`src/rtl/seq_calc_core.sv`:
```
// Sequential four-function arithmetic core: single-cycle add/subtract and
// iterative (one bit per clock) shift-add multiply and restoring divide.
module seq_calc_core #(
    parameter int unsigned WIDTH = 8
) (
    input  logic                 clk,
    input  logic                 reset,
    input  logic                 start,
    input  logic [1:0]           op,
    input  logic [WIDTH-1:0]     a,
    input  logic [WIDTH-1:0]     b,
    output logic                 busy,
    output logic                 done,
    output logic [2*WIDTH-1:0]   result,
    output logic [WIDTH-1:0]     remainder,
    output logic                 neg,
    output logic                 div_by_zero
);

    localparam int unsigned CW = $clog2(WIDTH);

    localparam logic [1:0] OpMul = 2'd0;
    localparam logic [1:0] OpDiv = 2'd1;
    localparam logic [1:0] OpSub = 2'd2;
    localparam logic [1:0] OpAdd = 2'd3;

    typedef enum logic [1:0] {StIdle, StCalc, StFin} state_e;

    state_e               state_q;
    logic [1:0]           op_q;
    // Multiplicand (shifts left) or dividend/quotient (shifts left, quotient enters at LSB).
    logic [2*WIDTH-1:0]   opa_q;
    // Multiplier (shifts right) or constant divisor.
    logic [WIDTH-1:0]     opb_q;
    // Product accumulator, or partial remainder in the low WIDTH bits.
    logic [2*WIDTH-1:0]   acc_q;
    logic [CW-1:0]        count_q;

    logic [2*WIDTH-1:0]   mul_acc;
    logic [WIDTH:0]       div_shift;
    logic                 div_ge;
    logic [WIDTH-1:0]     div_sub;
    logic [WIDTH-1:0]     div_rem;
    logic [WIDTH-1:0]     div_quo;
    logic [WIDTH:0]       sum;
    logic [WIDTH:0]       diff;

    always_comb begin
        mul_acc   = opb_q[0] ? (acc_q + opa_q) : acc_q;
        div_shift = {acc_q[WIDTH-1:0], opa_q[WIDTH-1]};
        div_ge    = (div_shift >= {1'b0, opb_q});
        // Only taken when div_shift >= divisor, so the difference fits in WIDTH bits.
        div_sub   = div_shift[WIDTH-1:0] - opb_q;
        div_rem   = div_ge ? div_sub : div_shift[WIDTH-1:0];
        div_quo   = {opa_q[WIDTH-2:0], div_ge};
        sum       = {1'b0, opa_q[WIDTH-1:0]} + {1'b0, opb_q};
        diff      = {1'b0, opa_q[WIDTH-1:0]} - {1'b0, opb_q};
    end

    always_ff @(posedge clk) begin
        if (reset) begin
            state_q     <= StIdle;
            op_q        <= 2'd0;
            opa_q       <= '0;
            opb_q       <= '0;
            acc_q       <= '0;
            count_q     <= '0;
            busy        <= 1'b0;
            done        <= 1'b0;
            result      <= '0;
            remainder   <= '0;
            neg         <= 1'b0;
            div_by_zero <= 1'b0;
        end else begin
            done <= 1'b0;
            case (state_q)
                StIdle: begin
                    if (start) begin
                        op_q        <= op;
                        opa_q       <= {{WIDTH{1'b0}}, a};
                        opb_q       <= b;
                        acc_q       <= '0;
                        count_q     <= CW'(WIDTH - 1);
                        remainder   <= '0;
                        neg         <= 1'b0;
                        div_by_zero <= 1'b0;
                        busy        <= 1'b1;
                        state_q     <= StCalc;
                    end
                end

                StCalc: begin
                    unique case (op_q)
                        OpAdd: begin
                            result  <= {{(WIDTH-1){1'b0}}, sum};
                            busy    <= 1'b0;
                            done    <= 1'b1;
                            state_q <= StFin;
                        end
                        OpSub: begin
                            result  <= {{(WIDTH-1){diff[WIDTH]}}, diff};
                            neg     <= diff[WIDTH];
                            busy    <= 1'b0;
                            done    <= 1'b1;
                            state_q <= StFin;
                        end
                        OpMul: begin
                            acc_q   <= mul_acc;
                            opa_q   <= opa_q << 1;
                            opb_q   <= opb_q >> 1;
                            count_q <= count_q - 1'b1;
                            if (count_q == '0) begin
                                result  <= mul_acc;
                                busy    <= 1'b0;
                                done    <= 1'b1;
                                state_q <= StFin;
                            end
                        end
                        OpDiv: begin
                            if (opb_q == '0) begin
                                result      <= '1;
                                remainder   <= opa_q[WIDTH-1:0];
                                div_by_zero <= 1'b1;
                                busy        <= 1'b0;
                                done        <= 1'b1;
                                state_q     <= StFin;
                            end else begin
                                acc_q   <= {{WIDTH{1'b0}}, div_rem};
                                opa_q   <= {{WIDTH{1'b0}}, div_quo};
                                count_q <= count_q - 1'b1;
                                if (count_q == '0) begin
                                    result    <= {{WIDTH{1'b0}}, div_quo};
                                    remainder <= div_rem;
                                    busy      <= 1'b0;
                                    done      <= 1'b1;
                                    state_q   <= StFin;
                                end
                            end
                        end
                        default: state_q <= StIdle;
                    endcase
                end

                StFin: state_q <= StIdle;

                default: state_q <= StIdle;
            endcase
        end
    end

endmodule

```
`config.mk`:
```
export PLATFORM = ihp-sg13g2
export DESIGN_NAME = seq_calc_core
export DESIGN_NICKNAME = d
export VERILOG_FILES = /design/src/rtl/seq_calc_core.sv
export SDC_FILE = /design/constraint.sdc
export NUM_CORES = 1
export LEC_CHECK = 0
export BUFFER_PORTS_ARGS = -buffer_cell sg13g2_buf_2
export CORE_ASPECT_RATIO = 1.4
export CORE_MARGIN = 22
export CORE_UTILIZATION = 25
export CTS_CLUSTER_DIAMETER = 120
export CTS_CLUSTER_SIZE = 8
export DETAILED_ROUTE_END_ITERATION = 16
export PLACE_DENSITY = 0.51
export SETUP_SLACK_MARGIN = 0.5
export SYNTH_ARGS = -nofsm -noshare
export SYNTH_HDL_FRONTEND = slang
export SYNTH_SLANG_ARGS = --single-unit
```
`constraint.sdc`:
```
create_clock -name clk -period 1.56 [get_ports clk]
set_input_delay 0 -clock clk [delete_from_list [all_inputs] [get_ports clk]]
set_output_delay 0 -clock clk [all_outputs]
set_load 0.01 [all_outputs]
```
# Word-level counts from Yosys, hierarchy flattened
# Cells that the tools add are included.
classes:
  n_reduce_logical: 15
  eq_ne: 14
  order_cmp: 1
  n_mux: 45
  n_addsub: 5
  bitwise: 1
ops:
  columns: ["cell", "count"]
  rows:
  - ["16-bit two-way mux", 8]
  - ["16-bit one-hot mux with 2 select lines", 4]
  - ["16-bit one-hot mux with 4 select lines", 1]
  - ["8-bit two-way mux", 7]
  - ["8-bit one-hot mux with 2 select lines", 2]
  - ["16-bit adder", 1]
  - ["2-bit inequality test (second input constant)", 6]
  - ["3-bit inequality test (second input constant)", 4]
  - ["3-bit one-hot mux with 2 select lines", 2]
  - ["4-bit AND reduction", 3]
  - ["8-bit by 8-bit adder with 9-bit output", 1]
  - ["9-bit by 8-bit greater-or-equal comparator with 1-bit output", 1]
  - ["1-bit two-way mux", 9]
  - ["3-bit AND reduction", 3]
  - ["8-bit by 8-bit subtractor with 9-bit output", 1]
  - ["8-bit zero test", 1]
  - ["8-bit subtractor", 1]
  - ["2-bit two-way mux", 3]
  - ["3-bit two-way mux", 2]
  - ["1-bit one-hot mux with 2 select lines", 3]
  - ["1-bit one-hot mux with 3 select lines", 2]
  - ["2-bit one-hot mux with 3 select lines", 1]
  - ["2-bit by 1-bit == test with 1-bit output (second input constant)", 2]
  - ["2-bit == test (second input constant)", 2]
  - ["8 further kinds", 11]
totals:
  word_cells: 93
  in_bits: 21
  register_bits: 75
  output_inout_bits: 28

# Logic depth before layout (Yosys ltp)
# Gate-level depths: netlist of the first run.
logic_depth:
  depth_word: 6
  ltp_mapped: 13
  depth_no_buf: 10

# Worst setup path before layout of the first run
# OpenSTA, ideal clock, no wires.
synth_path:
  path_type: "reg2reg"
  start: "register opb_q[0]"
  end: "register acc_q[0]"
  t_required_ns: 1.431
  setup_ns: 0.129
  t_arrival_ns: 1.437
  n_path_buf: 3
  path_stages_with_launch: 14
  period_less_slack_ns: 1.566
  slack_ns: -0.006
  cell_sequence: "dfrbpq_1 > buf_8 > nor2b_2 > a221oi_1 > or4_1 > buf_2 > a21o_2 > a22oi_1 > or2_1 > buf_8 > nor2b_1 > a221oi_1 > nand2_1 > o21ai_1"
synth_between:
  elab_chain_len: 5
  elab_cells_between_ends: 10
  classes_between: "1 x add/sub; 1 x order compare; 1 x eq/ne; 5 x mux; 2 x reduce/logical"
synth_lines:
  columns: ["item", "line_no", "text"]
  rows:
  - ["start, declared", "34", "logic [WIDTH-1:0] opb_q;"]
  - ["start signal, assigned", "110", "opb_q <= opb_q >> 1;"]
  - ["8-bit subtractor or 9-bit by 8-bit greater-or-equal comparator with 1-bit output (tied branches)", "53, 51", null]
  - ["8-bit two-way mux", "54", "div_rem = div_ge ? div_sub : div_shift[WIDTH-1:0];"]
  - ["16-bit two-way mux", "120", "if (opb_q == '0) begin"]
  - ["16-bit one-hot mux with 2 select lines", "93", "unique case (op_q)"]
  - ["16-bit one-hot mux with 2 select lines", "76", "case (state_q)"]
  - ["end signal, assigned", "108", "acc_q <= mul_acc;"]
  - ["end signal, assigned", "128", "acc_q <= {{WIDTH{1'b0}}, div_rem};"]
  - ["end, declared", "36", "logic [2*WIDTH-1:0] acc_q;"]
# Several ways; a longest one is shown, not always the timed one. The select of a mux whose other input is x is not followed.
# A chain may end at the register's enable or synchronous reset.

# Worst setup path in the final report of the first run
layout_path:
  start: "register acc_q[2]"
  end: "register acc_q[14]"
layout_between:
  elab_chain_len: 4
layout_lines:
  columns: ["item", "line_no", "text"]
  rows:
  - ["16-bit adder", "49", "mul_acc = opb_q[0] ? (acc_q + opa_q) : acc_q;"]
  - ["16-bit two-way mux", "49", null]
  - ["16-bit one-hot mux with 2 select lines", "93", null]
  - ["16-bit one-hot mux with 2 select lines", "76", null]
# No other way between the ends.

==> results of run 1 <==
[logic make-up (layout without fill, tap and decap cells)]
family | after synthesis | after routing
and+or+nand+nor | 341 | 341
xor gates and xnor gates | 50 | 50
other | 1 | 75
DFF | 75 | 75
muxes | 6 | 6
buffers and inverters | 97 | 378
AOI/OAI and AO/OA | 215 | 215
[power groups by stage]
| stage | registers [mW] | clock network (mW) | logic (mW) |
|---|---|---|---|
| after floorplan | 2.82 | 0 | 0.917 |
| final | 2.83 | 2.37 | 1.86 |
| after CTS | 2.83 | 2.43 | 1.70 |
| after detailed placement | 2.85 | 0 | 1.39 |
| after global routing | 2.84 | 2.51 | 2.00 |
| after global placement | 2.84 | 0 | 1.39 |
[cells in the mapped netlist, types with 14 or more instances]
cell type	number
nand2_1	108
nor2_1	89
a21oi_1	82
dfrbpq_1	75
o21ai_1	69
buf_1	40
a22oi_1	37
xnor2_1	37
nand3_1	26
inv_1	23
nand2b_1	22
nor3_1	19
buf_2	14
nor2b_1	14
[flip-flops by register name (all words and copies together), names as in the netlist]
name / count
acc_q: 16
remainder: 8
done: 1
div_by_zero: 1
count_q: 3
state_q: 2
neg: 1
op_q: 2
busy: 1
opb_q: 8
result: 16
opa_q: 16
[per-layer routing]
metal   global-route usage  part of all wire
Metal4             0.00230             0.067
Metal5                   0           0.00068
Metal2               0.186              0.58
Metal3              0.0772              0.35
[metrics by stage]
step	instance area, µm²	worst slack (ns)	power (mW)	cells
floorplan	11300	0.0464	3.74	859
global placement	12600	-0.249	4.23	1043
detailed placement	12600	-0.187	4.24	1043
CTS	14700	-0.166	6.96	1121
global route	15200	-0.324	7.35	1140
finish	15200	-0.204	7.06	1140
[repair_timing]
| item | in CTS | in global routing |
|---|---|---|
| resized for setup | 116 | 55 |
| setup buffers | 28 | 19 |
| endpoints found under the setup margin | 73 | 73 |
| hold endpoints to repair | 18 | 0 |
| pin swaps | 52 | 56 |
| hold buffers | 18 | 0 |
[worst max-delay path, delay by kind of cell, from the launching register on]
kind | cells | cell delay [ns]
and+or+nand+nor | 5 | 0.39
AOI/OAI and AO/OA | 4 | 0.50
muxes | 1 | 0.21
DFF | 1 | 0.20
buffers and inverters | 4 | 0.36
[worst min-delay path by stage]
stage,from,endpoint,slack (ns),cells after the start
2_1_floorplan,op[0],op_q[0],0.11,2
3_3_place_gp,op[1],op_q[1],0.17,3
3_5_place_dp,op[0],op_q[0],0.18,3
4_1_cts,reset,result[15],0.002,4
5_1_grt,a[0],opa_q[0],0.03,3
6_report,a[0],opa_q[0],0.01,3
[final cells by class]
| class | count | area, µm² | share of cell area |
|---|---|---|---|
| clock inverter | 5 | 27.2 | 0.00179 |
| clock buffer | 27 | 822 | 0.0542 |
| inverter | 26 | 163 | 0.0108 |
| multi-input combinational | 612 | 6330 | 0.417 |
| timing repair buffer | 320 | 3580 | 0.236 |
| sequential | 75 | 3700 | 0.244 |
| tie | 75 | 544 | 0.0359 |
==> flow_summary.toml, run 1 <==
[outcome]
status = "complete, but fails checks"
violations = "fanout limit, setup timing"

[timing]
setup_ws_ns = -0.204
fin_hold_ws_ns = 0.0143
rsz0062_at_grt = "yes"
finalCriticalPeriod_ns = 1.76
fmax_ghz = 0.567
hold_viol = 0
drv_fanout = 1
fin_skew_ns = 0.00687
period_share = 1.13
worst_pin_slew_ns = 0.306
drv_slew = 0
relSlewSlack = 0.878
setup_viol = 39
setup-tns-final_ns = -4.65

[floorplanning]
rows = 63
tap-cell-count = 0
fp.dieH_um = 286
design.die.area_um2 = 62000
start_util = 0.255
fp.coreArea_um2 = 41000
ios = 49
die_w_um = 217

[worst_setup_path]
r2r-start = "acc_q[2]"
worstSetupStartpointType = "flip-flop"
worstSetupEndpoint = "acc_q[14]"
critical_path.startpoint = "acc_q[2]"
end_kind = "flip-flop"
path_class = "flip-flop to flip-flop"
cp_slowest_cell = "mux2_2"
cp.arrival_ns = 1.94
crit_path_max_incr_delay_ns = 0.21
worstPathCellList = "buf_2 > nor2_2 > o21ai_1 > buf_1 > nand2_2 > a21o_2 > buf_8 > buf_8 > a22oi_1 > nor2b_2 > a21oi_2 > mux2_2 > or4_1 > nand3_1"
r2r_slack_ns = -0.20
crit_path_max_fanout = 4
crit_path_frequent_cell = "buf_8"
crit_required_ns = 1.74
r2r_cells = 14
r2r_end = "acc_q[14]"

[clock_network]
htreeDepth = 4
root_buffer = "buf_8"
numCtsBuffers = 17
clkLatencyLatePin_ns = 0.30
clock_sinks = 75
cts_tree = "done"
cts_max_path_buffers = 2
clk_pin_slew_ns = 0.03

[layout]
fillers = 2737
layout_common_cells = "174 x buf_1, 98 x nand2_1, 91 x buf_2"
num_antenna_cells = 0
syn2layout_area_growth_pct = 45.1
layout_commonest_cell = "buf_1"
nets = 1148
final_util = 0.370
drive_above_1_share = 0.250

[global_routing]
grt.total_usage = 0.0629
grt_pass1_wl_um = 43600
overflow = 0
antenna_found_initial = 1
grt_pass1_vias = 6185
grt_max_degree = 17

[job]
maxCapViolCount = 0

[placed_design]
port_buffers = 48
place_congestion = 0.487
dp.final_hpwl_um = 23100

[yosys]
synthSimpleGateAreaFrac = 0.274
yosys_warnings = 1
ys_ff_latch = 75
synth_area_leaders = "dfrbpq_1 35%, nand2_1 7.5%, a21oi_1 7.1%"
synthesis.area_um2 = 10400
muxShareOfSynthArea = 0.0104
synth-main-ff-cell = "dfrbpq_1"
synth_area_leader_cell = "dfrbpq_1"
synth_cells = 785
synth_comb_area_leader = "simple AND/OR/NAND/NOR gates"
synth-xor-area-share = 0.0695
synth_compound_area_frac = 0.205
synth_cell_type_count = 37
avgSynthCellArea_um2 = 13.3
seq_area_frac_synth = 0.352
synthDominantCellAreaShare = 0.352

[pwr]
p_sw_frac = 0.250
combinationalPowerShare = 0.263
p_sw_mw = 1.76
power_density_nw_per_um2 = 466
clkPwrFrac = 0.336
p_leak_nw = 1700
p_int_mw = 5.29
ir_drop_uv = 10900
p_seq_frac = 0.401

[detailed_routing]
dr_wl_metal4_um = 2000
via_per_inst = 5.78
routed_wl_um = 29600
vias = 6589
metal3_length_um = 10300
wl_per_cell_um = 26.0
ant_nets = 0
detail_route.iter0.violations = 533
remaining_drc_errors = 0
dr.pass1.iters = 6
metal2_length_um = 17300

[hold_path]
hold_path.class = "primary input to flip-flop"
Power figures use the tool's default switching activity.
==> inputs of run 2 (changes only) <==
==> constraint.sdc (replaced) <==
create_clock -name clk -period 1.56 [get_ports clk]
set_input_delay 0 -clock clk [delete_from_list [all_inputs] [get_ports clk]]
set_output_delay 0 -clock clk [all_outputs]
set_load 0.02 [all_outputs]
==> run 2 against run 1 <==
Effect of this change:
- largest power group unchanged
- sequential share of layout area is 0.79 points lower
- core utilization increased by 1.3 points
- the flow still finishes with violations (fanout limit, setup timing)
- clock-buffer cell count did not move
- first-iteration DRC count fell by 29%
- sequential cell count stayed put
==> flow_summary.toml, run 2 (synthesized netlist as in run 1, its figures left out) <==
[floorplanning]
tap-cell-count = 0
start_util = 0.255
ios = 49
rows = 63
fp.coreArea_um2 = 41000
design.die.area_um2 = 62000
die_w_um = 217
fp.dieH_um = 286

[timing]
fmax_ghz = 0.573
hold_viol = 0
worst_pin_slew_ns = 0.283
rsz0062_at_grt = "yes"
setup_viol = 58
drv_fanout = 1
setup_ws_ns = -0.186
period_share = 1.12
relSlewSlack = 0.887
drv_slew = 0
finalCriticalPeriod_ns = 1.75
fin_skew_ns = 0.0171

[detailed_routing]
via_per_inst = 5.73
dr.pass1.iters = 5
detail_route.iter0.violations = 378
vias = 6675
wl_per_cell_um = 25.8
ant_nets = 0
remaining_drc_errors = 0
routed_wl_um = 30000

[global_routing]
grt_pass1_vias = 6292
antenna_found_initial = 0
grt_max_degree = 17
grt_pass1_wl_um = 44400
overflow = 0
grt.total_usage = 0.0641

[worst_setup_path]
crit_required_ns = 1.75
cp.arrival_ns = 1.94
r2r-start = "opb_q[2]"
r2r_end = "acc_q[13]"
end_kind = "flip-flop"
crit_path_max_fanout = 8
worstSetupStartpointType = "flip-flop"
r2r_cells = 15
r2r_slack_ns = -0.19
path_class = "flip-flop to flip-flop"

[clock_network]
htreeDepth = 4
clkLatencyLatePin_ns = 0.31
clock_sinks = 75
cts_max_path_buffers = 2
cts_tree = "done"
clk_pin_slew_ns = 0.03
root_buffer = "buf_8"
numCtsBuffers = 17

[outcome]
violations = "fanout limit, setup timing"
status = "complete, but fails checks"

[layout]
syn2layout_area_growth_pct = 50.1
ff_latch_area_um2 = 3700
layout_common_cells = "177 x buf_1, 105 x nand2_1, 96 x buf_2"
fillers = 2686
num_antenna_cells = 0
nets = 1173
reg.largest.list = "acc_q: 16 flops, opa_q: 16 flops, result: 16 flops"
layout_commonest_cell = "buf_1"
multiInputGateArea_um2 = 6310
drive_above_1_share = 0.261
final_util = 0.382

[pwr]
power_density_nw_per_um2 = 469
finalPower_mw = 7.36
ir_drop_uv = 16600
p_leak_nw = 1690

[placed_design]
place_congestion = 0.482
dp.final_hpwl_um = 22600
port_buffers = 48

[hold_path]
min_path_cells = 3
hold_start = "reset"
hold_path.class = "primary input to flip-flop"
whs_endpoint = "acc_q[9]"

[job]
maxCapViolCount = 0
-- run 2: changes by cell type in the layout (fill, tap and decap cells not counted), moves of 3 or more --
cell	before	now
nor3_1	10	13
a21oi_2	51	58
buf_1	174	177
a21oi_1	35	28
buf_16	26	29
inv_1	27	24
nor3_2	10	7
buf_8	32	44
buf_2	91	96
nand2_2	13	6
nand2_1	98	105
-- run 2: metrics by stage --
step / TNS (ns) / instance area [µm²] / hold WS (ns) / setup WS, ns / std cells
detailed placement: -2.74 / 12500 / 0.178 / -0.243 / 1030
floorplan: 0 / 11300 / 0.106 / 0.0464 / 859
global placement: -2.74 / 12500 / 0.179 / -0.243 / 1030
global route: -8.76 / 15700 / 0.0543 / -0.242 / 1165
CTS: -1.29 / 15100 / 0.0482 / -0.111 / 1144
finish: -4.97 / 15700 / 0.0751 / -0.186 / 1165
-- run 2: report_power, final --
group	total, mW	internal [mW]	switching (mW)
clock network	2.35	1.62	0.735
registers	2.83	2.76	0.0698
logic	2.17	1.14	1.03
-- run 2: metal layers --
layer / vias up / track usage / wire length [µm]
Metal2: 2998 / 0.186 / 17300
Metal5: - / 0 / 1
Metal3: 263 / 0.0795 / 10400
Metal4: 2 / 0.00540 / 2360
Metal1: 3412 / - / -
-- run 2: layout make-up --
class / instances / area share
multi-input combinational: 612 / 0.402
timing repair buffer: 345 / 0.262
sequential: 75 / 0.236
clock buffer: 27 / 0.0524
tie: 75 / 0.0347
inverter: 26 / 0.0112
clock inverter: 5 / 0.00174
-- run 2: repair_timing --
item | CTS | global route
endpoints found under the setup margin | 73 | 73
resized for setup | 141 | 62
hold endpoints to repair | 22 | 0
setup buffers | 62 | 21
hold buffers | 20 | 0
pin swaps | 60 | 68
-- run 2: worst max-delay path by stage --
| stage | startpoint | end | slack [ns] |
|---|---|---|---|
| 2_1_floorplan | opb_q[0] | remainder[7] | 0.05 |
| 3_3_place_gp | opb_q[2] | acc_q[5] | -0.24 |
| 3_5_place_dp | opb_q[2] | acc_q[5] | -0.24 |
| 4_1_cts | opa_q[7] | acc_q[5] | -0.11 |
| 5_1_grt | opb_q[1] | result[1] | -0.24 |
| 6_report | opb_q[2] | acc_q[13] | -0.19 |
-- run 2: worst max-delay path: stages, from the launching register on --
cell and delay (ns):
dfrbpq_2 0.21, or2_1 0.15, buf_1 0.09, buf_2 0.07
nor4_2 0.13, buf_2 0.14, a21oi_2 0.10, buf_2 0.12
nand2_2 0.05, nor2_2 0.06, buf_8 0.13, buf_8 0.08
buf_8 0.07, a21o_1 0.13, a21oi_2 0.07, nor2_1 0.03
==> inputs of run 3 (changes only) <==
--- a/config.mk
+++ b/config.mk
@@ -8,11 +8,11 @@
 export BUFFER_PORTS_ARGS = -buffer_cell sg13g2_buf_2
 export CORE_ASPECT_RATIO = 1.4
 export CORE_MARGIN = 22
-export CORE_UTILIZATION = 25
+export CORE_UTILIZATION = 50
 export CTS_CLUSTER_DIAMETER = 120
 export CTS_CLUSTER_SIZE = 8
 export DETAILED_ROUTE_END_ITERATION = 16
-export PLACE_DENSITY = 0.51
+export PLACE_DENSITY = 0.82
 export SETUP_SLACK_MARGIN = 0.5
 export SYNTH_ARGS = -nofsm -noshare
 export SYNTH_HDL_FRONTEND = slang
==> run 3 against run 2 <==
Effect of this change:
- the flow still finishes with violations (fanout limit, setup timing)
- first-iteration DRC count grew 140%
- via count grew 23%
- core utilization is 35 points higher
- critical path type unchanged
- largest cell class unchanged
==> flow_summary.toml, run 3 (synthesized netlist as in run 1, its figures left out) <==
[floorplanning]
die_w_um = 166
fp.dieH_um = 215
fp.coreArea_um2 = 20700
tap-cell-count = 0
ios = 49
design.die.area_um2 = 35700
rows = 45
start_util = 0.504

[global_routing]
grt.total_usage = 0.118
gr-usage-metal4 = 0.0356
use_metal2 = 0.333
grt_max_degree = 17
grt_pass1_wl_um = 47600
grt_use_metal3 = 0.135
grt_pass1_vias = 6749
grt.busiest_layer = "Metal2"
antenna_found_initial = 0
overflow = 0

[clock_network]
htreeDepth = 4
root_buffer = "buf_8"
cts_max_path_buffers = 2
numCtsBuffers = 17
cts_tree = "done"
clock_sinks = 75
clk_pin_slew_ns = 0.03
clkLatencyLatePin_ns = 0.32

[worst_setup_path]
critical_path.startpoint = "acc_q[1]"
worstSetupStartpointType = "flip-flop"
crit_family = "simple AND/OR/NAND/NOR gates"
crit_path_max_incr_delay_ns = 0.28
crit_path_frequent_cell = "o21ai_1"
r2r_slack_ns = -0.40
path_class = "flip-flop to flip-flop"
timing.critical_path.buf_inv = 4
r2r-start = "acc_q[1]"
end_kind = "flip-flop"
worstPathCellList = "buf_8 > buf_1 > nand3b_1 > o21ai_1 > or4_1 > a21o_2 > buf_2 > nand3_1 > o21ai_1 > xnor2_1 > and2_1 > buf_1 > o21ai_1 > nand2_1"
cp.arrival_ns = 2.11
cp_slowest_cell = "or4_1"
crit_path_max_fanout = 5
crit_required_ns = 1.72

[layout]
num_antenna_cells = 0
reg.largest.list = "acc_q: 16 flops, opa_q: 16 flops, result: 16 flops"
layout_common_cells = "193 x buf_1, 94 x nand2_1, 89 x buf_2"
layout_commonest_cell = "buf_1"
stdcell_count = 1157
drive_above_1_share = 0.254
nets = 1166
fillers = 777
syn2layout_area_growth_pct = 46.3

[hold_path]
hold_path.class = "primary input to flip-flop"
hold_start = "reset"

[pwr]
finalPower_mw = 7.33
ir_drop_uv = 10800
power_density_nw_per_um2 = 479
p_leak_nw = 500

[detailed_routing]
remaining_drc_errors = 0
routed_wl_um = 37900
vias = 8177
ant_nets = 0
wl_per_cell_um = 32.7
detail_route.iter0.violations = 919
via_per_inst = 7.07
dr.pass1.iters = 5

[timing]
setup_viol = 67
fin_skew_ns = 0.0362
fmax_ghz = 0.511
fin_hold_ws_ns = 0.0540
drv_slew = 0
rsz0062_at_grt = "yes"
period_share = 1.26
finalCriticalPeriod_ns = 1.96
drv_fanout = 1
setup_ws_ns = -0.398
worst_pin_slew_ns = 0.323
hold_viol = 0
relSlewSlack = 0.871

[placed_design]
dp.cells = 1016
dp.final_hpwl_um = 19500
port_buffers = 48
place_congestion = 0.514

[outcome]
status = "complete, but fails checks"
violations = "fanout limit, setup timing"

[job]
maxCapViolCount = 0
## run 3: metrics by stage
step                      utilization  setup WS [ns]  setup TNS (ns)  cell area [µm²]
after floorplan                     -         0.0464               0            11300
after global placement          0.596         -0.152           -1.63            12400
after detailed placement        0.596         -0.200           -5.05            12400
after CTS                       0.701        -0.0591          -0.551            14500
after global routing            0.737         -0.498          -15.17            15300
final                           0.737         -0.398          -10.88            15300
## run 3: where the power goes
group          switching, mW  internal, mW
sequential            0.0762          2.76
clock                  0.770          1.61
combinational           1.15         0.952
total                   2.00          5.33
## run 3: worst reg2reg max path, delay by kind of cell (launching register included)
family                    cells  stage delay [ns]
DFF                           1             0.21
buffers and inverters         4             0.34
AOI/OAI and AO/OA             4             0.49
and+or+nand+nor               5             0.61
xor gates and xnor gates      1             0.15
## run 3: area by class of cell
class	count	area, µm²	area share
Clock inverter	5	27.2	0.00178
Multi-Input combinational cell	612	6340	0.415
Sequential cell	75	3700	0.242
Inverter	26	158	0.0103
Tie cell	75	544	0.0356
Timing Repair Buffer	338	3690	0.242
Clock buffer	26	815	0.0533
## run 3: worst paths after layout
path                                     end  depth (start not counted)
worst max-delay path            remainder[7]                         14
worst min-delay path              count_q[0]                          3
worst max register to register  remainder[7]                         14
worst min register to register     result[0]                          2
## run 3: routing by layer
layer | vias to the layer above | routed length [µm]
Metal5 | - | 127
Metal4 | 37 | 8880
Metal3 | 1022 | 12600
Metal2 | 3727 | 16200
Metal1 | 3391 | -
## run 3: what timing repair did
item | 4_1_cts | 5_1_grt
pin swaps | 78 | 75
gates resized for setup | 101 | 84
setup buffers | 52 | 39
setup endpoints to repair | 73 | 74
hold endpoints to repair | 19 | 0
hold buffers | 19 | 0
gates cloned | 0 | 0
